$ cat src/rtl/gf3347_pkg.sv
// Shared constants and types for the GF(3347) arithmetic datapath.
package gf3347_pkg;
  typedef logic [11:0] elem_t;
  typedef logic [23:0] prod_t;

  localparam int          Q_W = 12;
  localparam int          K   = 12;
  localparam elem_t       Q   = 12'd3347;
  localparam logic [12:0] MU  = 13'd5012;
  localparam elem_t       EXP = 12'hD11;

  typedef enum logic [1:0] {
    IDLE = 2'd0,
    SQR  = 2'd1,
    MUL  = 2'd2,
    DONE = 2'd3
  } state_e;
endpackage

$ cat src/rtl/barrett_modmul_3347.sv
// Combinational x*y mod 3347 using a Barrett estimate and up to three
// corrective subtractions.
module barrett_modmul_3347 import gf3347_pkg::*; (
  input  logic [11:0] x,
  input  logic [11:0] y,
  output logic [11:0] z
);
  prod_t       p;
  logic [24:0] est;
  elem_t       t;
  prod_t       tq;
  prod_t       r;

  always_comb begin
    p   = prod_t'(x) * prod_t'(y);
    est = 25'(p >> K) * 25'(MU);
    t   = elem_t'(est >> K);
    tq  = prod_t'(t) * prod_t'(Q);
    // The estimate never overshoots, so r is non-negative and below 4Q.
    r   = p - tq;
    if (r >= prod_t'(Q)) r = r - prod_t'(Q);
    if (r >= prod_t'(Q)) r = r - prod_t'(Q);
    if (r >= prod_t'(Q)) r = r - prod_t'(Q);
    z   = elem_t'(r);
  end
endmodule

$ cat src/rtl/modinv_3347.sv
// Modular inverse mod 3347 via Fermat exponentiation a^3345, left-to-right
// square-and-multiply, one shared Barrett multiplier.
//
//   state | meaning
//   IDLE  | ready for an operand
//   SQR   | acc <= acc^2 for exponent bit bit_idx
//   MUL   | acc <= acc*base, exponent bit bit_idx was set
//   DONE  | result presented until out_ready
module modinv_3347 import gf3347_pkg::*; (
  input  logic        clk,
  input  logic        rst_n,
  input  logic        in_valid,
  output logic        in_ready,
  input  logic [11:0] din_a,
  output logic        out_valid,
  input  logic        out_ready,
  output logic [11:0] dout_r,
  output logic        dout_err
);
  state_e      state_q, state_d;
  elem_t       acc_q, acc_d;
  elem_t       base_q, base_d;
  logic [3:0]  bit_q, bit_d;
  logic        err_q, err_d;
  elem_t       mm_y, mm_z;

  assign mm_y = (state_q == MUL) ? base_q : acc_q;

  barrett_modmul_3347 u_modmul (
    .x (acc_q),
    .y (mm_y),
    .z (mm_z)
  );

  always_comb begin
    state_d = state_q;
    acc_d   = acc_q;
    base_d  = base_q;
    bit_d   = bit_q;
    err_d   = err_q;
    case (state_q)
      IDLE: begin
        if (in_valid) begin
          if (din_a != '0 && din_a < Q) begin
            base_d  = din_a;
            acc_d   = 12'd1;
            bit_d   = 4'd11;
            err_d   = 1'b0;
            state_d = SQR;
          end else begin
            acc_d   = '0;
            err_d   = 1'b1;
            state_d = DONE;
          end
        end
      end
      SQR: begin
        acc_d = mm_z;
        if (EXP[bit_q])          state_d = MUL;
        else if (bit_q == 4'd0)  state_d = DONE;
        else                     bit_d   = bit_q - 4'd1;
      end
      MUL: begin
        acc_d = mm_z;
        if (bit_q == 4'd0) begin
          state_d = DONE;
        end else begin
          bit_d   = bit_q - 4'd1;
          state_d = SQR;
        end
      end
      DONE: begin
        if (out_ready) state_d = IDLE;
      end
      default: state_d = IDLE;
    endcase
  end

  always_ff @(posedge clk or negedge rst_n) begin
    if (!rst_n) begin
      state_q <= IDLE;
      acc_q   <= '0;
      base_q  <= '0;
      bit_q   <= '0;
      err_q   <= 1'b0;
    end else begin
      state_q <= state_d;
      acc_q   <= acc_d;
      base_q  <= base_d;
      bit_q   <= bit_d;
      err_q   <= err_d;
    end
  end

  assign in_ready  = (state_q == IDLE);
  assign out_valid = (state_q == DONE);
  assign dout_r    = out_valid ? acc_q : '0;
  assign dout_err  = out_valid & err_q;
endmodule

$ cat config.mk
export PLATFORM = asap7
export DESIGN_NAME = modinv_3347
export DESIGN_NICKNAME = d
export VERILOG_FILES = /design/src/rtl/gf3347_pkg.sv /design/src/rtl/barrett_modmul_3347.sv /design/src/rtl/modinv_3347.sv
export SDC_FILE = /design/constraint.sdc
export NUM_CORES = 1
export LEC_CHECK = 0
export ABC_CLOCK_PERIOD_IN_PS = 3500
export BUFFER_PORTS_ARGS = -buffer_cell BUFx4_ASAP7_75t_R
export CORE_MARGIN = 1.2
export CORE_UTILIZATION = 30
export CORNER = BC
export CTS_CLUSTER_SIZE = 30
export DETAILED_ROUTE_END_ITERATION = 6
export HOLD_SLACK_MARGIN = 2.0
export PLACE_DENSITY = 0.47
export SYNTH_ARGS = -nofsm -noshare
export SYNTH_HDL_FRONTEND = slang
export SYNTH_SLANG_ARGS = --single-unit
$ cat constraint.sdc
# times in ps, capacitances in fF
create_clock -name clk -period 3500 [get_ports clk]
set_clock_uncertainty 15 [all_clocks]
set_input_delay 0 -clock clk [delete_from_list [all_inputs] [get_ports clk]]
set_output_delay 0 -clock clk [all_outputs]
set_load 2 [all_outputs]
* Yosys cells after proc, flatten, opt, wreduce, memory -nomap -nowiden *
Memories as Yosys holds them, arrays and structs flattened.
Index checks and enable logic that the tools add are counted.

word-level totals
  register bits after elaboration = 31
  bits in read-only memories = 16
  input port bits = 16
  output and inout port bits = 15
  logic and storage cells = 62
  memories kept = 1

memory list
  name             words  width  rd ports  clocked after Yosys merged registers in  write ports  line               text
  (no name shown)  16     1      1         0                                        0            modinv_3347.sv:59  if (EXP[bit_q]) state_d = MUL;

operators by class
  add/subtract/negate cells = 5
  multiply operators = 3
  $lt $le $gt $ge = 5
  eq/ne operators = 8
  mux-type cells = 22
  bitwise operators = 1
  reduce and logical (&&, ||, !) cells = 12

operator list
  kind                                                    number
  >= comparator 24 x 12 -> 1 bit (second input constant)  3
  two-way mux 12 bit                                      4
  two-way mux 24 bit                                      2
  subtractor 24 x 12 -> 24 bit (second input constant)    2
  multiplier 12 x 12 -> 24 bit                            1
  multiplier 12 x 12 -> 24 bit (second input constant)    1
  case mux 12 bit (2 select lines)                        1
  subtractor 24 bit                                       1
  multiplier 12 x 11 -> 22 bit (second input constant)    1
  two-way mux 4 bit                                       4
  < comparator 12 bit (second input constant)             1
  two-way mux 2 bit                                       6
  case mux 4 bit (3 select lines)                         1
  nonzero test 12 bit                                     1
  subtractor 12 bit (second input constant)               1
  case mux 2 bit (4 select lines)                         1
  AND reduction 3 bit                                     2
  < comparator 4 x 5 -> 1 bit (second input constant)     1
  equality test 2 bit (second input constant)             2
  logical NOT 4 bit                                       1
  != test 2 x 1 -> 1 bit (second input constant)          2
  != test 2 bit (second input constant)                   2
  AND reduction 2 bit                                     2
  AND reduction 4 bit                                     1
  other kinds (10)                                        12

* Logic depth before layout (Yosys ltp) *
Gate-level depths: netlist (run 1).

  depth in word-level cells = 13
  gate-level depth with buffers = 74
  mapped depth without buffers = 68

* By module *
Synthesis (run 1) repeated with hierarchy kept, for this count alone.

second synthesis, totals
  cell total of the unflattened synthesis = 1,918
  area total of the unflattened synthesis = 220.537 sq um

modules (own cells, without submodules)
  module               instances  cells each  area each (sq um)  seq. area each (sq um)
  barrett_modmul_3347  1          1,727       193.739            0.000
  modinv_3347          1          191         26.798             11.751

* Worst setup path after synthesis (run 1) *
OpenSTA, ideal clock, no wires.

  path kind = flip-flop to flip-flop
  start point = register state_q[1]
  end point = register acc_q[0]
  data arrival time = 1,805.3 ps
  required time = 3,470.0 ps
  setup slack = 1,664.7 ps
  cell stages (with the launch flop) = 69
  path buffers = 3
  clock period less this slack = 1,835.3 ps
  path through = DFFASRHQNx1 -> INVx2 -> BUFx2 -> AND3x1 -> OR2x2 -> BUFx2 -> NOR2x1 -> XNOR2x2 -> XNOR2x2 -> FAx1 -> INVx1 -> FAx1 -> INVx1 -> FAx1 -> INVx1 -> FAx1 -> OR2x2 -> AND2x2 -> (+33 left out) -> NAND3x1 -> AO211x2 -> AO32x1 -> NOR3x2 -> AND3x4 -> AO221x1 -> AO211x2 -> AND3x4 -> OA21x2 -> BUFx4f -> AO21x1 -> XNOR2x2 -> OR4x1 -> AO21x2 -> NAND2x1 -> FAx1 -> AO32x1 -> AOI21x1

between the ends
  word-level cells in the longest chain between the ends = 13
  elaborated cells between the ends (all ways) = 22
  classes of those cells = add/sub (4); mul (3); order compare (3); eq/ne (3); mux (5); reduce/logical (4)

RTL lines
  item                                                                            line                                  text
  start, declared                                                                 modinv_3347.sv:20                     state_e state_q, state_d;
  start signal, assigned                                                          modinv_3347.sv:87                     state_q <= state_d;
  equality test 2 bit                                                             modinv_3347.sv:27, modinv_3347.sv:41
  two-way mux 12 bit                                                              modinv_3347.sv:27                     assign mm_y = (state_q == MUL) ? base_q : acc_q;
  multiplier 12 x 12 -> 24 bit                                                    barrett_modmul_3347.sv:15             p = prod_t'(x) * prod_t'(y);
  multiplier 12 x 11 -> 22 bit                                                    barrett_modmul_3347.sv:16             est = 25'(p >> K) * 25'(MU);
  multiplier 12 x 12 -> 24 bit                                                    barrett_modmul_3347.sv:18             tq = prod_t'(t) * prod_t'(Q);
  subtractor 24 bit                                                               barrett_modmul_3347.sv:20             r = p - tq;
  subtractor 24 x 12 -> 24 bit or >= comparator 24 x 12 -> 1 bit (tied branches)  barrett_modmul_3347.sv:21             if (r >= prod_t'(Q)) r = r - prod_t'(Q);
  two-way mux 24 bit                                                              barrett_modmul_3347.sv:21
  subtractor 24 x 12 -> 24 bit or >= comparator 24 x 12 -> 1 bit (tied branches)  barrett_modmul_3347.sv:22             if (r >= prod_t'(Q)) r = r - prod_t'(Q);
  two-way mux 24 bit                                                              barrett_modmul_3347.sv:22
  >= comparator 24 x 12 -> 1 bit or subtractor 12 bit (tied branches)             barrett_modmul_3347.sv:23             if (r >= prod_t'(Q)) r = r - prod_t'(Q);
  two-way mux 12 bit                                                              barrett_modmul_3347.sv:23
  case mux 12 bit (2 select lines)                                                modinv_3347.sv:41                     case (state_q)
  end signal, assigned                                                            modinv_3347.sv:82                     acc_q <= '0;
  end signal, assigned                                                            modinv_3347.sv:88                     acc_q <= acc_d;
  end, declared                                                                   modinv_3347.sv:21                     elem_t acc_q, acc_d;

Several ways; a longest one is shown, not always the timed one.
A chain may end at the register's enable or synchronous reset.

* Worst setup path in the final report (run 1) *
Same ends and word-level chain as after synthesis.

==> Flow_metrics.wiki, run 1 <==
{| class="wikitable"
! Metric !! Value
|-
| Vias per Instance || 7.72
|-
| Hold depth || 4
|-
| Clk sinks || 31
|-
| Remaining global-route overflow || 0
|-
| Post-Layout Cell Count || roughly 2400
|-
| Number of placed I/O pins || 31
|-
| Count of final hold-check violations || 0
|-
| Starting utilization of the core area || 0.303
|-
| Most used cell along the critical path || FAx1_ASAP7_75t_R
|-
| Number of buffers inserted during clock tree synthesis || 5
|-
| Post-route minimum period || around 2200 ps
|-
| Setup fix buffers added after clock tree synthesis || 0
|-
| Nature of the critical path startpoint || register
|-
| M2 Use GR || 0.188
|-
| Crit path arrival time || ~2200 ps
|-
| Area enclosed by the die boundary || 944 um2
|-
| Length in cells of the worst reg-to-reg path || 64
|-
| RSZ-0062 raised after global routing || no
|-
| Average instance area after synthesis || 0.115 um2
|-
| Least-Margin Pin Slew || around 200 ps
|-
| M3 usage || 0.162
|-
| Setup TNS || 0 ps
|-
| Post-Syn Instances || 2095
|-
| Area occupied by multi-input gates || around 210 um2
|-
| Area of the core || 793 um2
|-
| Wire length reported by the detailed router || between 6 and 7 mm
|-
| Distinct cell type count after synthesis || 61
|-
| Maximum root-to-sink buffer count || 2
|-
| CP peak stage delay || between 100 and 150 ps
|-
| Final number of setup-violating endpoints || 0
|-
| Slowest cell on the critical path || FAx1_ASAP7_75t_R
|-
| DRT antenna net count || 0
|-
| Routed length per placed instance || ~2.5 um
|-
| GR Util M4 || 0.00806
|-
| Layout Nets || ~2300
|-
| Warning count from the yosys run || 1
|-
| Vias in the first global route || around 17000
|-
| Area taken by flip-flops and latches || around 12 um2
|-
| Fraction of final layout cells with drive strength greater than 1 || 0.370
|-
| Number of buffers added on ports || 30
|-
| Tightest Hold Check Type || in -> reg
|-
| Instance count after placement with tap cells included || 2343
|-
| Category of the most critical setup path || reg -> reg
|-
| Root Buffer || BUFx8_ASAP7_75t_R
|-
| Register area share after synthesis || 0.0488
|-
| X dimension of the die || 30.7 um
|-
| FFs w/ async S/R, synth || 1.00
|-
| Endpoint class of the critical path || register
|-
| Main flop type after synthesis || DFFASRHQNx1_ASAP7_75t_R
|-
| CTS tree || done
|-
| Layout Utilization || 0.316
|-
| Max transition margin || 0.373
|-
| DRC violation total after the first TritonRoute iteration || slightly above 400
|-
| WP data required || 3506 ps
|-
| Highest attainable clock frequency || approximately 0.46 GHz
|-
| DRC violation count after routing || 0
|-
| Combined area of all synthesized cells || around 240 um2
|-
| First drt pass iteration count || 4
|-
| GR peak layer || M2
|-
| Clock Pin Slew Worst Setup and Hold Paths || between 10 and 15 ps
|-
| Layout overhead on the synthesized area || 4.30%
|-
| Latest clock arrival within the worst-skew pair || 37 ps
|-
| Worst hold margin || roughly 3.1 ps
|-
| Global-route wire length before repair || between 9 and 10 mm
|-
| Crit-path max FO || 24
|-
| MaxCap Viol Count || 0
|-
| Pin count of the biggest net entering global routing || 32
|-
| Number of placement rows || ~100
|-
| Fillers || between 3000 and 4000
|-
| Max Slew Vio Count || 0
|-
| Placer Congestion || about 0.6
|-
| Number of instances resized during post-cts repair || 0
|-
| Htree depth || 2
|-
| Count of antenna diodes in the layout || 0
|-
| Vias after detailed routing || about 18000
|-
| Status || finished clean
|-
| Tot GR Track Use || 0.0757
|-
| Final HPWL DP || just over 5 mm
|-
| Register-to-register setup slack || 1348 ps
|-
| Period utilisation layout || 0.615
|-
| Die boundary height || 30.7 um
|-
| Flop and latch count out of synthesis || 31
|}
final timing paths:
kind / from / end
max: state_q[1] / acc_q[0]
min: din_a[10] / base_q[10]
max reg2reg: state_q[1] / acc_q[0]
min reg2reg: err_q / err_q
max in group asynchronous: rst_n / base_q[10]
min in group asynchronous: rst_n / err_q
cell usage in the layout, fill, tap and decap left out, types with 5 or more instances in the layout:
cell	synthesis	final
AND5x1_ASAP7_75t_R	8	8
NAND2x1_ASAP7_75t_R	91	91
TIEHIx1_ASAP7_75t_R	1	31
OA211x2_ASAP7_75t_R	42	42
BUFx2_ASAP7_75t_R	55	45
XNOR2x2_ASAP7_75t_R	195	195
NOR2x1_ASAP7_75t_R	146	146
OAI21x1_ASAP7_75t_R	30	30
OA21x2_ASAP7_75t_R	68	68
NOR3x1_ASAP7_75t_R	13	13
MAJx2_ASAP7_75t_R	48	48
OR2x2_ASAP7_75t_R	74	74
AND2x2_ASAP7_75t_R	120	120
AND3x1_ASAP7_75t_R	124	124
BUFx4_ASAP7_75t_R	0	30
INVx1_ASAP7_75t_R	274	274
AO21x1_ASAP7_75t_R	132	132
AO221x1_ASAP7_75t_R	25	25
OR3x1_ASAP7_75t_R	98	98
NAND3x1_ASAP7_75t_R	18	18
INVx2_ASAP7_75t_R	9	9
OR5x1_ASAP7_75t_R	5	5
AOI21x1_ASAP7_75t_R	34	34
AO31x2_ASAP7_75t_R	12	12
OA22x2_ASAP7_75t_R	9	9
XOR2x2_ASAP7_75t_R	73	73
BUFx8_ASAP7_75t_R	0	6
FAx1_ASAP7_75t_R	145	145
AOI22x1_ASAP7_75t_R	9	9
AOI211x1_ASAP7_75t_R	24	24
XNOR2x1_ASAP7_75t_R	5	5
DFFASRHQNx1_ASAP7_75t_R	31	31
AO211x2_ASAP7_75t_R	18	18
AO22x1_ASAP7_75t_R	14	14
AO32x1_ASAP7_75t_R	20	20
AND4x1_ASAP7_75t_R	30	30
OA31x2_ASAP7_75t_R	8	8
OR4x1_ASAP7_75t_R	30	30
stage by stage:
step | setup WS (ps) | instance area [um2]
2_1_floorplan | 1665 | 242
3_3_place_gp | 1378 | 246
3_5_place_dp | 1361 | 246
4_1_cts | 1355 | 251
5_1_grt | 1242 | 251
6_report | 1348 | 251
kinds of logic after synthesis:
family	after synthesis	share of synthesized area
AO/OA/AOI/OAI	460	0.235
XOR/XNOR	274	0.183
adder cells (fa/ha/maj)	193	0.149
buffers and inverters	360	0.0795
flip-flops	31	0.0488
other	1	0.000182
AND/OR/NAND/NOR	776	0.305
layout make-up:
cell class                      instances  share of cell area
Clock buffer                            7             0.00511
Clock inverter                          1            0.000290
Inverter                              287              0.0512
Multi-Input combinational cell       1703               0.836
Sequential cell                        31              0.0468
Tap cell                              261              0.0303
Tie cell                               31             0.00540
Timing Repair Buffer                   75              0.0253
what timing repair did:
| item | in CTS | in global routing |
|---|---|---|
| hold buffers | 44 | 1 |
| endpoints found under the setup margin | 0 | 0 |
| endpoints found under the hold margin | 48 | 1 |
cells in the mapped netlist, types with 3 or more instances:
cell,instances,share of area
AND2x2_ASAP7_75t_R,120,0.044
AND3x1_ASAP7_75t_R,124,0.045
AND4x1_ASAP7_75t_R,30,0.013
AND5x1_ASAP7_75t_R,8,0.0039
AND5x2_ASAP7_75t_R,3,0.0036
AO211x2_ASAP7_75t_R,18,0.017
AO21x1_ASAP7_75t_R,132,0.048
AO21x2_ASAP7_75t_R,3,0.0013
AO221x1_ASAP7_75t_R,25,0.015
AO22x1_ASAP7_75t_R,14,0.0076
AO31x2_ASAP7_75t_R,12,0.012
AO32x1_ASAP7_75t_R,20,0.0097
AOI211x1_ASAP7_75t_R,24,0.017
AOI21x1_ASAP7_75t_R,34,0.016
AOI221x1_ASAP7_75t_R,3,0.0025
AOI22x1_ASAP7_75t_R,9,0.0055
BUFx2_ASAP7_75t_R,55,0.017
BUFx3_ASAP7_75t_R,7,0.0025
BUFx6f_ASAP7_75t_R,8,0.0048
DFFASRHQNx1_ASAP7_75t_R,31,0.049
FAx1_ASAP7_75t_R,145,0.12
INVx1_ASAP7_75t_R,274,0.050
INVx2_ASAP7_75t_R,9,0.0022
MAJx2_ASAP7_75t_R,48,0.026
NAND2x1_ASAP7_75t_R,91,0.033
NAND2x2_ASAP7_75t_R,3,0.0018
NAND3x1_ASAP7_75t_R,18,0.012
NOR2x1_ASAP7_75t_R,146,0.053
NOR3x1_ASAP7_75t_R,13,0.0087
OA211x2_ASAP7_75t_R,42,0.020
OA21x2_ASAP7_75t_R,68,0.029
OA22x2_ASAP7_75t_R,9,0.0055
OA31x2_ASAP7_75t_R,8,0.0073
OAI21x1_ASAP7_75t_R,30,0.015
OAI22x1_ASAP7_75t_R,3,0.0018
OR2x2_ASAP7_75t_R,74,0.027
OR3x1_ASAP7_75t_R,98,0.036
OR3x2_ASAP7_75t_R,3,0.0013
OR4x1_ASAP7_75t_R,30,0.013
OR5x1_ASAP7_75t_R,5,0.0024
XNOR2x1_ASAP7_75t_R,5,0.0036
XNOR2x2_ASAP7_75t_R,195,0.13
XOR2x2_ASAP7_75t_R,73,0.049
metal layers:
layer,share of wire,vias to the layer above,routed length (um)
M7,0,-,0
M6,0,0,0
M5,0.010,0,60
M4,0.059,68,352
M3,0.51,832,3090
M2,0.42,10700,2500
M1,-,6863,-
registers in the layout, indices dropped and copies added, names as in the netlist:
name / count
acc_q: 12
base_q: 12
bit_q: 4
state_q: 2
err_q: 1
worst max-delay path, delay by kind of cell (launching register included):
family / cells / cell delay (ps)
fa+ha+maj: 14 / 651
simple gates: 21 / 560
compound gates: 13 / 362
buf+inv: 11 / 241
xor+xnor: 5 / 165
flops: 1 / 98
Power of run 1 is not shown: default switching activity piles up to over one toggle a cycle in this logic, so the estimate is an artifact.
==> inputs of run 2 (changes only) <==
Settings changed: ABC_AREA set to 1, ABC_CLOCK_PERIOD_IN_PS 3500 to 1735, PLACE_DENSITY 0.47 to 0.49.
Clock period 3500 ps to 1735 ps, I/O delays scaled along.
==> run 2 against run 1 <==
Net effect: the run now ends with hold timing unresolved; fmax increased by 28%; synthesized area grew 0.67%; critical endpoint unchanged; cell area rose by 14%; utilization rose by 4.1 points; final cell count increased by 20%; worst setup slack worse by 1300 ps; via count down 1.3%; critical path type unchanged; hold slack worse by 4.4 ps; largest cell class unchanged; count of clock-buffer cells in the layout unchanged.
==> Flow_metrics.wiki, run 2 <==
{| class="wikitable"
! Metric !! Value
|-
| Nature of the critical path startpoint || register
|-
| Wire length reported by the detailed router || 5.48 mm
|-
| Final number of setup-violating endpoints || 0
|-
| Routed length per placed instance || 1.91 um
|-
| MaxCap Viol Count || 0
|-
| Crit path arrival time || about 1700 ps
|-
| Root Buffer || BUFx8_ASAP7_75t_R
|-
| Flop and latch count out of synthesis || 31
|-
| DRC violation total after the first TritonRoute iteration || ~260
|-
| Reg-to-Reg Start || state_q[1]
|-
| Warning count from the yosys run || 1
|-
| Leading cell type in the layout, fill and taps excluded || INVx1_ASAP7_75t_R
|-
| FFs w/ async S/R, synth || 1.00
|-
| Area enclosed by the die boundary || approximately 950 um2
|-
| Final HPWL DP || approximately 4.8 mm
|-
| Pin count of the biggest net entering global routing || 32
|-
| Period utilisation layout || 0.970
|-
| Fillers || 4095
|-
| Register area share after synthesis || 0.0485
|-
| Crit-path max FO || 7
|-
| Length in cells of the worst reg-to-reg path || 84
|-
| Htree depth || 2
|-
| Placer Congestion || around 0.6
|-
| Layout overhead on the synthesized area || 17.6%
|-
| Placement Setup Slack || -78.9 ps
|-
| M2 wire length || between 2 and 2.5 mm
|-
| Area occupied by multi-input gates || between 200 and 250 um2
|-
| CTS tree || done
|-
| WP data required || between 1500 and 2000 ps
|-
| Cells taking the most area after synthesis || XOR2x2_ASAP7_75t_R 13%, FAx1_ASAP7_75t_R 12%, NOR2x1_ASAP7_75t_R 9.2%
|-
| CP peak stage delay || just under 60 ps
|-
| Library cell with the highest instance count after synthesis || INVx1_ASAP7_75t_R
|-
| X dimension of the die || 30.8 um
|-
| Area share of the leading cell type in the synthesized netlist || 0.128
|-
| Endpoint class of the critical path || register
|-
| Count of antenna diodes in the layout || 0
|-
| Worst setup startpoint || state_q[1]
|-
| Vias in the first global route || 17100
|-
| Least-Margin Pin Slew || ~170 ps
|-
| Latest clock arrival within the worst-skew pair || 36 ps
|-
| Max Slew Vio Count || 0
|-
| Layout Nets || around 2800
|-
| Area taken by flip-flops and latches || 11.8 um2
|-
| Vias after detailed routing || 18300
|-
| Global-route wire length before repair || 8.65 mm
|-
| Die boundary height || between 30 and 40 um
|-
| Combined area of all synthesized cells || between 200 and 250 um2
|-
| Distinct cell type count after synthesis || between 40 and 50
|-
| Post-Syn Instances || between 2000 and 2500
|-
| Worst hold margin || -1.25 ps
|-
| Average instance area after synthesis || 0.106 um2
|-
| Number of buffers added on ports || 30
|-
| DRT antenna net count || 0
|-
| Instance count after placement with tap cells included || 2665
|-
| Vias per Instance || roughly 6.4
|-
| Most instantiated cells after synthesis || 452 x INVx1_ASAP7_75t_R, 255 x NOR2x1_ASAP7_75t_R, 245 x NAND2x1_ASAP7_75t_R
|-
| Tot GR Track Use || 0.0681
|-
| Highest attainable clock frequency || around 0.6 GHz
|-
| Category of the most critical setup path || reg -> reg
|-
| Leading cell types in the layout, fill and taps excluded || 427 x INVx1_ASAP7_75t_R, 240 x NOR2x1_ASAP7_75t_R, 229 x BUFx3_ASAP7_75t_R
|-
| Number of placement rows || 104
|-
| Clock Pin Slew Worst Setup and Hold Paths || between 10 and 15 ps
|-
| Max transition margin || 0.481
|-
| Post-route minimum period || between 1500 and 2000 ps
|-
| Routed wl M4 || between 200 and 300 um
|-
| RSZ-0062 raised after global routing || yes
|-
| Layout Utilization || 0.358
|-
| Maximum root-to-sink buffer count || 2
|-
| Remaining global-route overflow || 0
|-
| Count of final hold-check violations || 2
|-
| Slowest cell on the critical path || DFFASRHQNx1_ASAP7_75t_R
|-
| Cell type with the highest aggregate area in the netlist || XOR2x2_ASAP7_75t_R
|-
| Clk sinks || 31
|-
| Post-Layout Cell Count || 2871
|-
| Most used cell along the critical path || FAx1_ASAP7_75t_R
|-
| Final critical-path setup slack || slightly above 50 ps
|-
| Fraction of final layout cells with drive strength greater than 1 || 0.362
|-
| Number of buffers inserted during clock tree synthesis || 5
|-
| Main flop type after synthesis || DFFASRHQNx1_ASAP7_75t_R
|-
| DRC violation count after routing || 0
|-
| Status || finished, violations left
|-
| Starting utilization of the core area || 0.304
|-
| Area of the core || roughly 800 um2
|-
| Top flop regs || acc_q: 12 flops, base_q: 12 flops, bit_q: 4 flops
|-
| Tightest Hold Check Type || in -> async
|-
| Routed wire length on M3 || 2.94 mm
|-
| Violations in the final reports || hold timing
|-
| First drt pass iteration count || 4
|-
| Number of placed I/O pins || 31
|}
[run 2: what timing repair did]
action / 4_1_cts / 5_1_grt
hold buffers: 46 / 0
setup buffers: 31 / 120
cloned: 1 / 0
endpoints found under the hold margin: 46 / 0
endpoints found under the setup margin: 12 / 12
resized for setup: 4 / 77
pin swaps: 28 / 163
[run 2: layout make-up]
| class | count | share of cell area |
|---|---|---|
| multi-input combinational | 1730 | 0.740 |
| timing repair buffer | 331 | 0.106 |
| inverter | 479 | 0.0772 |
| sequential | 31 | 0.0412 |
| tap | 261 | 0.0267 |
| tie | 31 | 0.00476 |
| clock buffer | 7 | 0.00450 |
| clock inverter | 1 | 0.000256 |
[run 2: metrics by stage]
step,area [um2],TNS (ps)
finish,285,0
global route,285,-27.3
CTS,270,0
detailed placement,262,-553
global placement,262,-396
floorplan,245,-41.7
[run 2: path summary, 6_finish.rpt]
check | endpoint | slack, ps
min reg2reg | err_q | 26
max reg2reg | acc_q[0] | 52
max in group asynchronous | acc_q[8] | 1677
min | bit_q[0] | -1
min in group clk | err_q | 3
max | acc_q[0] | 52
[run 2: cells by family after synthesis]
kind of cell / share of synthesized area
fa+ha+maj: 0.126
other cells: 0.000181
buf+inv: 0.101
flops: 0.0485
compound gates: 0.226
simple gates: 0.346
xor+xnor: 0.152
[run 2: critical path: cells and delay by family, from the launching register on]
kind / cells / cell delay (ps)
compound gates: 19 / 298
fa+ha+maj: 12 / 424
flops: 1 / 59
simple gates: 26 / 367
buf+inv: 20 / 279
xor+xnor: 7 / 208
[run 2: layer usage]
layer,track usage,part of all wire
M7,0,0
M6,0,0
M5,0.00387,0.0049
M4,0.00595,0.050
M3,0.152,0.54
M2,0.164,0.41
Power of run 2 is left out for the same reason.
==> inputs of run 3 (changes only) <==
Settings changed: GPL_TIMING_DRIVEN set to 0.
==> run 3 against run 2 <==
Net effect: the run now ends clean; via count increased by 1.6%; critical endpoint unchanged; hold slack improved by 3.2 ps; worst setup slack got worse by 15 ps; fmax decreased by 0.87%; largest cell class unchanged; sequential share of layout area decreased by 0.062 points; non-clock buffer count increased by 43.
==> Flow_metrics.wiki, run 3 (same netlist as run 2, synthesis figures left out) <==
{| class="wikitable"
! Metric !! Value
|-
| Root Buffer || BUFx8_ASAP7_75t_R
|-
| MaxCap Viol Count || 0
|-
| Post-route minimum period || 1698 ps
|-
| Vias per Instance || about 6.4
|-
| Global-route wire length before repair || 8.70 mm
|-
| DRC violation count after routing || 0
|-
| Max Slew Vio Count || 0
|-
| Area occupied by multi-input gates || 211 um2
|-
| Crit path buf inv count || 23
|-
| Maximum root-to-sink buffer count || 2
|-
| Endpoint class of the critical path || register
|-
| Routed length per placed instance || 1.88 um
|-
| DRT antenna net count || 0
|-
| Leading cell types in the layout, fill and taps excluded || 419 x INVx1_ASAP7_75t_R, 237 x BUFx3_ASAP7_75t_R, 233 x NOR2x1_ASAP7_75t_R
|-
| Area taken by flip-flops and latches || about 12 um2
|-
| Highest attainable clock frequency || a little under 0.6 GHz
|-
| WP data required || 1742 ps
|-
| Vias after detailed routing || about 19000
|-
| Clock Pin Slew Worst Setup and Hold Paths || roughly 11 ps
|-
| CP peak stage delay || ~54 ps
|-
| Top flop regs || acc_q: 12 flops, base_q: 12 flops, bit_q: 4 flops
|-
| Fraction of final layout cells with drive strength greater than 1 || 0.376
|-
| Category of the most critical setup path || reg -> reg
|-
| Number of placement rows || 104
|-
| Latest clock arrival within the worst-skew pair || 36 ps
|-
| Crit path arrival time || around 1700 ps
|-
| Area enclosed by the die boundary || around 950 um2
|-
| Pin count of the biggest net entering global routing || 32
|-
| GR Util M4 || 0.00471
|-
| Crit-path max FO || 11
|-
| Wire length reported by the detailed router || 5.47 mm
|-
| Layout overhead on the synthesized area || 19.4%
|-
| Number of buffers added on ports || 30
|-
| Area of the core || ~800 um2
|-
| Final number of setup-violating endpoints || 0
|-
| Most used cell along the critical path || FAx1_ASAP7_75t_R
|-
| Layout Nets || 2812
|-
| Worst hold margin || 1.98 ps
|-
| Tightest Hold Check Type || in -> async
|-
| Vias in the first global route || approximately 17000
|-
| Die boundary height || slightly above 30 um
|-
| Tot GR Track Use || 0.0681
|-
| Least-Margin Pin Slew || ~140 ps
|-
| Clk sinks || 31
|-
| Period utilisation layout || 0.979
|-
| M2 Use GR || 0.169
|-
| Fillers || a little over 4000
|-
| Number of buffers inserted during clock tree synthesis || 5
|-
| Crit-path leading delay family || adder cells
|-
| DRC violation total after the first TritonRoute iteration || 260
|-
| M3 usage || 0.149
|-
| Placement Setup Slack || -218 ps
|-
| Leading cell type in the layout, fill and taps excluded || INVx1_ASAP7_75t_R
|-
| GR peak layer || M2
|-
| Nature of the critical path startpoint || register
|-
| Slowest cell on the critical path || FAx1_ASAP7_75t_R
|-
| Final critical-path setup slack || 37.0 ps
|-
| X dimension of the die || 30.8 um
|-
| First drt pass iteration count || 4
|-
| Final HPWL DP || approximately 4.7 mm
|-
| Number of placed I/O pins || 31
|-
| RSZ-0062 raised after global routing || yes
|-
| Remaining global-route overflow || 0
|-
| Htree depth || 2
|-
| Count of antenna diodes in the layout || 0
|-
| Starting utilization of the core area || 0.304
|-
| Placer Congestion || 0.576
|-
| Max transition margin || 0.565
|-
| Status || finished clean
|-
| CTS tree || done
|-
| Count of final hold-check violations || 0
|}
-- run 3: final cells by class --
type                       count  area share
inverter                     479      0.0765
buffer                        33      0.0122
tap                          261      0.0263
clock buffer                   8     0.00434
sequential                    31      0.0406
tie                           31     0.00469
timing repair buffer         341       0.107
multi-input combinational   1729       0.728
-- run 3: final timing paths --
kind / from / endpoint / slack, ps / depth (start not counted)
setup / recovery: state_q[0] / acc_q[0] / 37 / 80
setup reg to reg: state_q[0] / acc_q[0] / 37 / 80
hold / removal: rst_n / bit_q[3] / 2 / 4
max in group asynchronous: rst_n / acc_q[6] / 1676 / 4
hold reg to reg: err_q / err_q / 25 / 1
min in group clk: in_valid / err_q / 3 / 5
-- run 3: what timing repair did --
| item | CTS | global route |
|---|---|---|
| setup buffers | 125 | 140 |
| pin swaps | 105 | 150 |
| setup endpoints to repair | 12 | 12 |
| hold buffers | 46 | 0 |
| gates resized for setup | 52 | 60 |
| endpoints found under the hold margin | 47 | 0 |
| gates cloned | 1 | 2 |
-- run 3: worst reg2reg max path, delay by kind of cell, from the launching register on --
kind                       cells  stage delay, ps
AOI/OAI and AO/OA              9             150
xor gates and xnor gates       8             245
adders and majority gates     13             484
buffers and inverters         23             335
DFF                            1              42
and+or+nand+nor               27             414
-- run 3: layer usage --
layer  routed length [um]  share of wire  vias up
M1                      -              -     7420
M6                      0              0        0
M7                      0              0        -
M5                     21         0.0038        0
M4                    264          0.048       13
M3                   2880           0.53      595
M2                   2310           0.42    10500
-- run 3: stage by stage --
step | TNS (ps) | cells | util | cell area (um2)
2_1_floorplan | -41.7 | 2305 | - | 245
3_3_place_gp | -2120 | 2596 | 0.322 | 256
3_5_place_dp | -2152 | 2596 | 0.322 | 256
4_1_cts | 0 | 2775 | 0.345 | 274
5_1_grt | -121 | 2913 | 0.363 | 289
6_report | 0 | 2913 | 0.363 | 289
Power of run 3 is left out for the same reason.
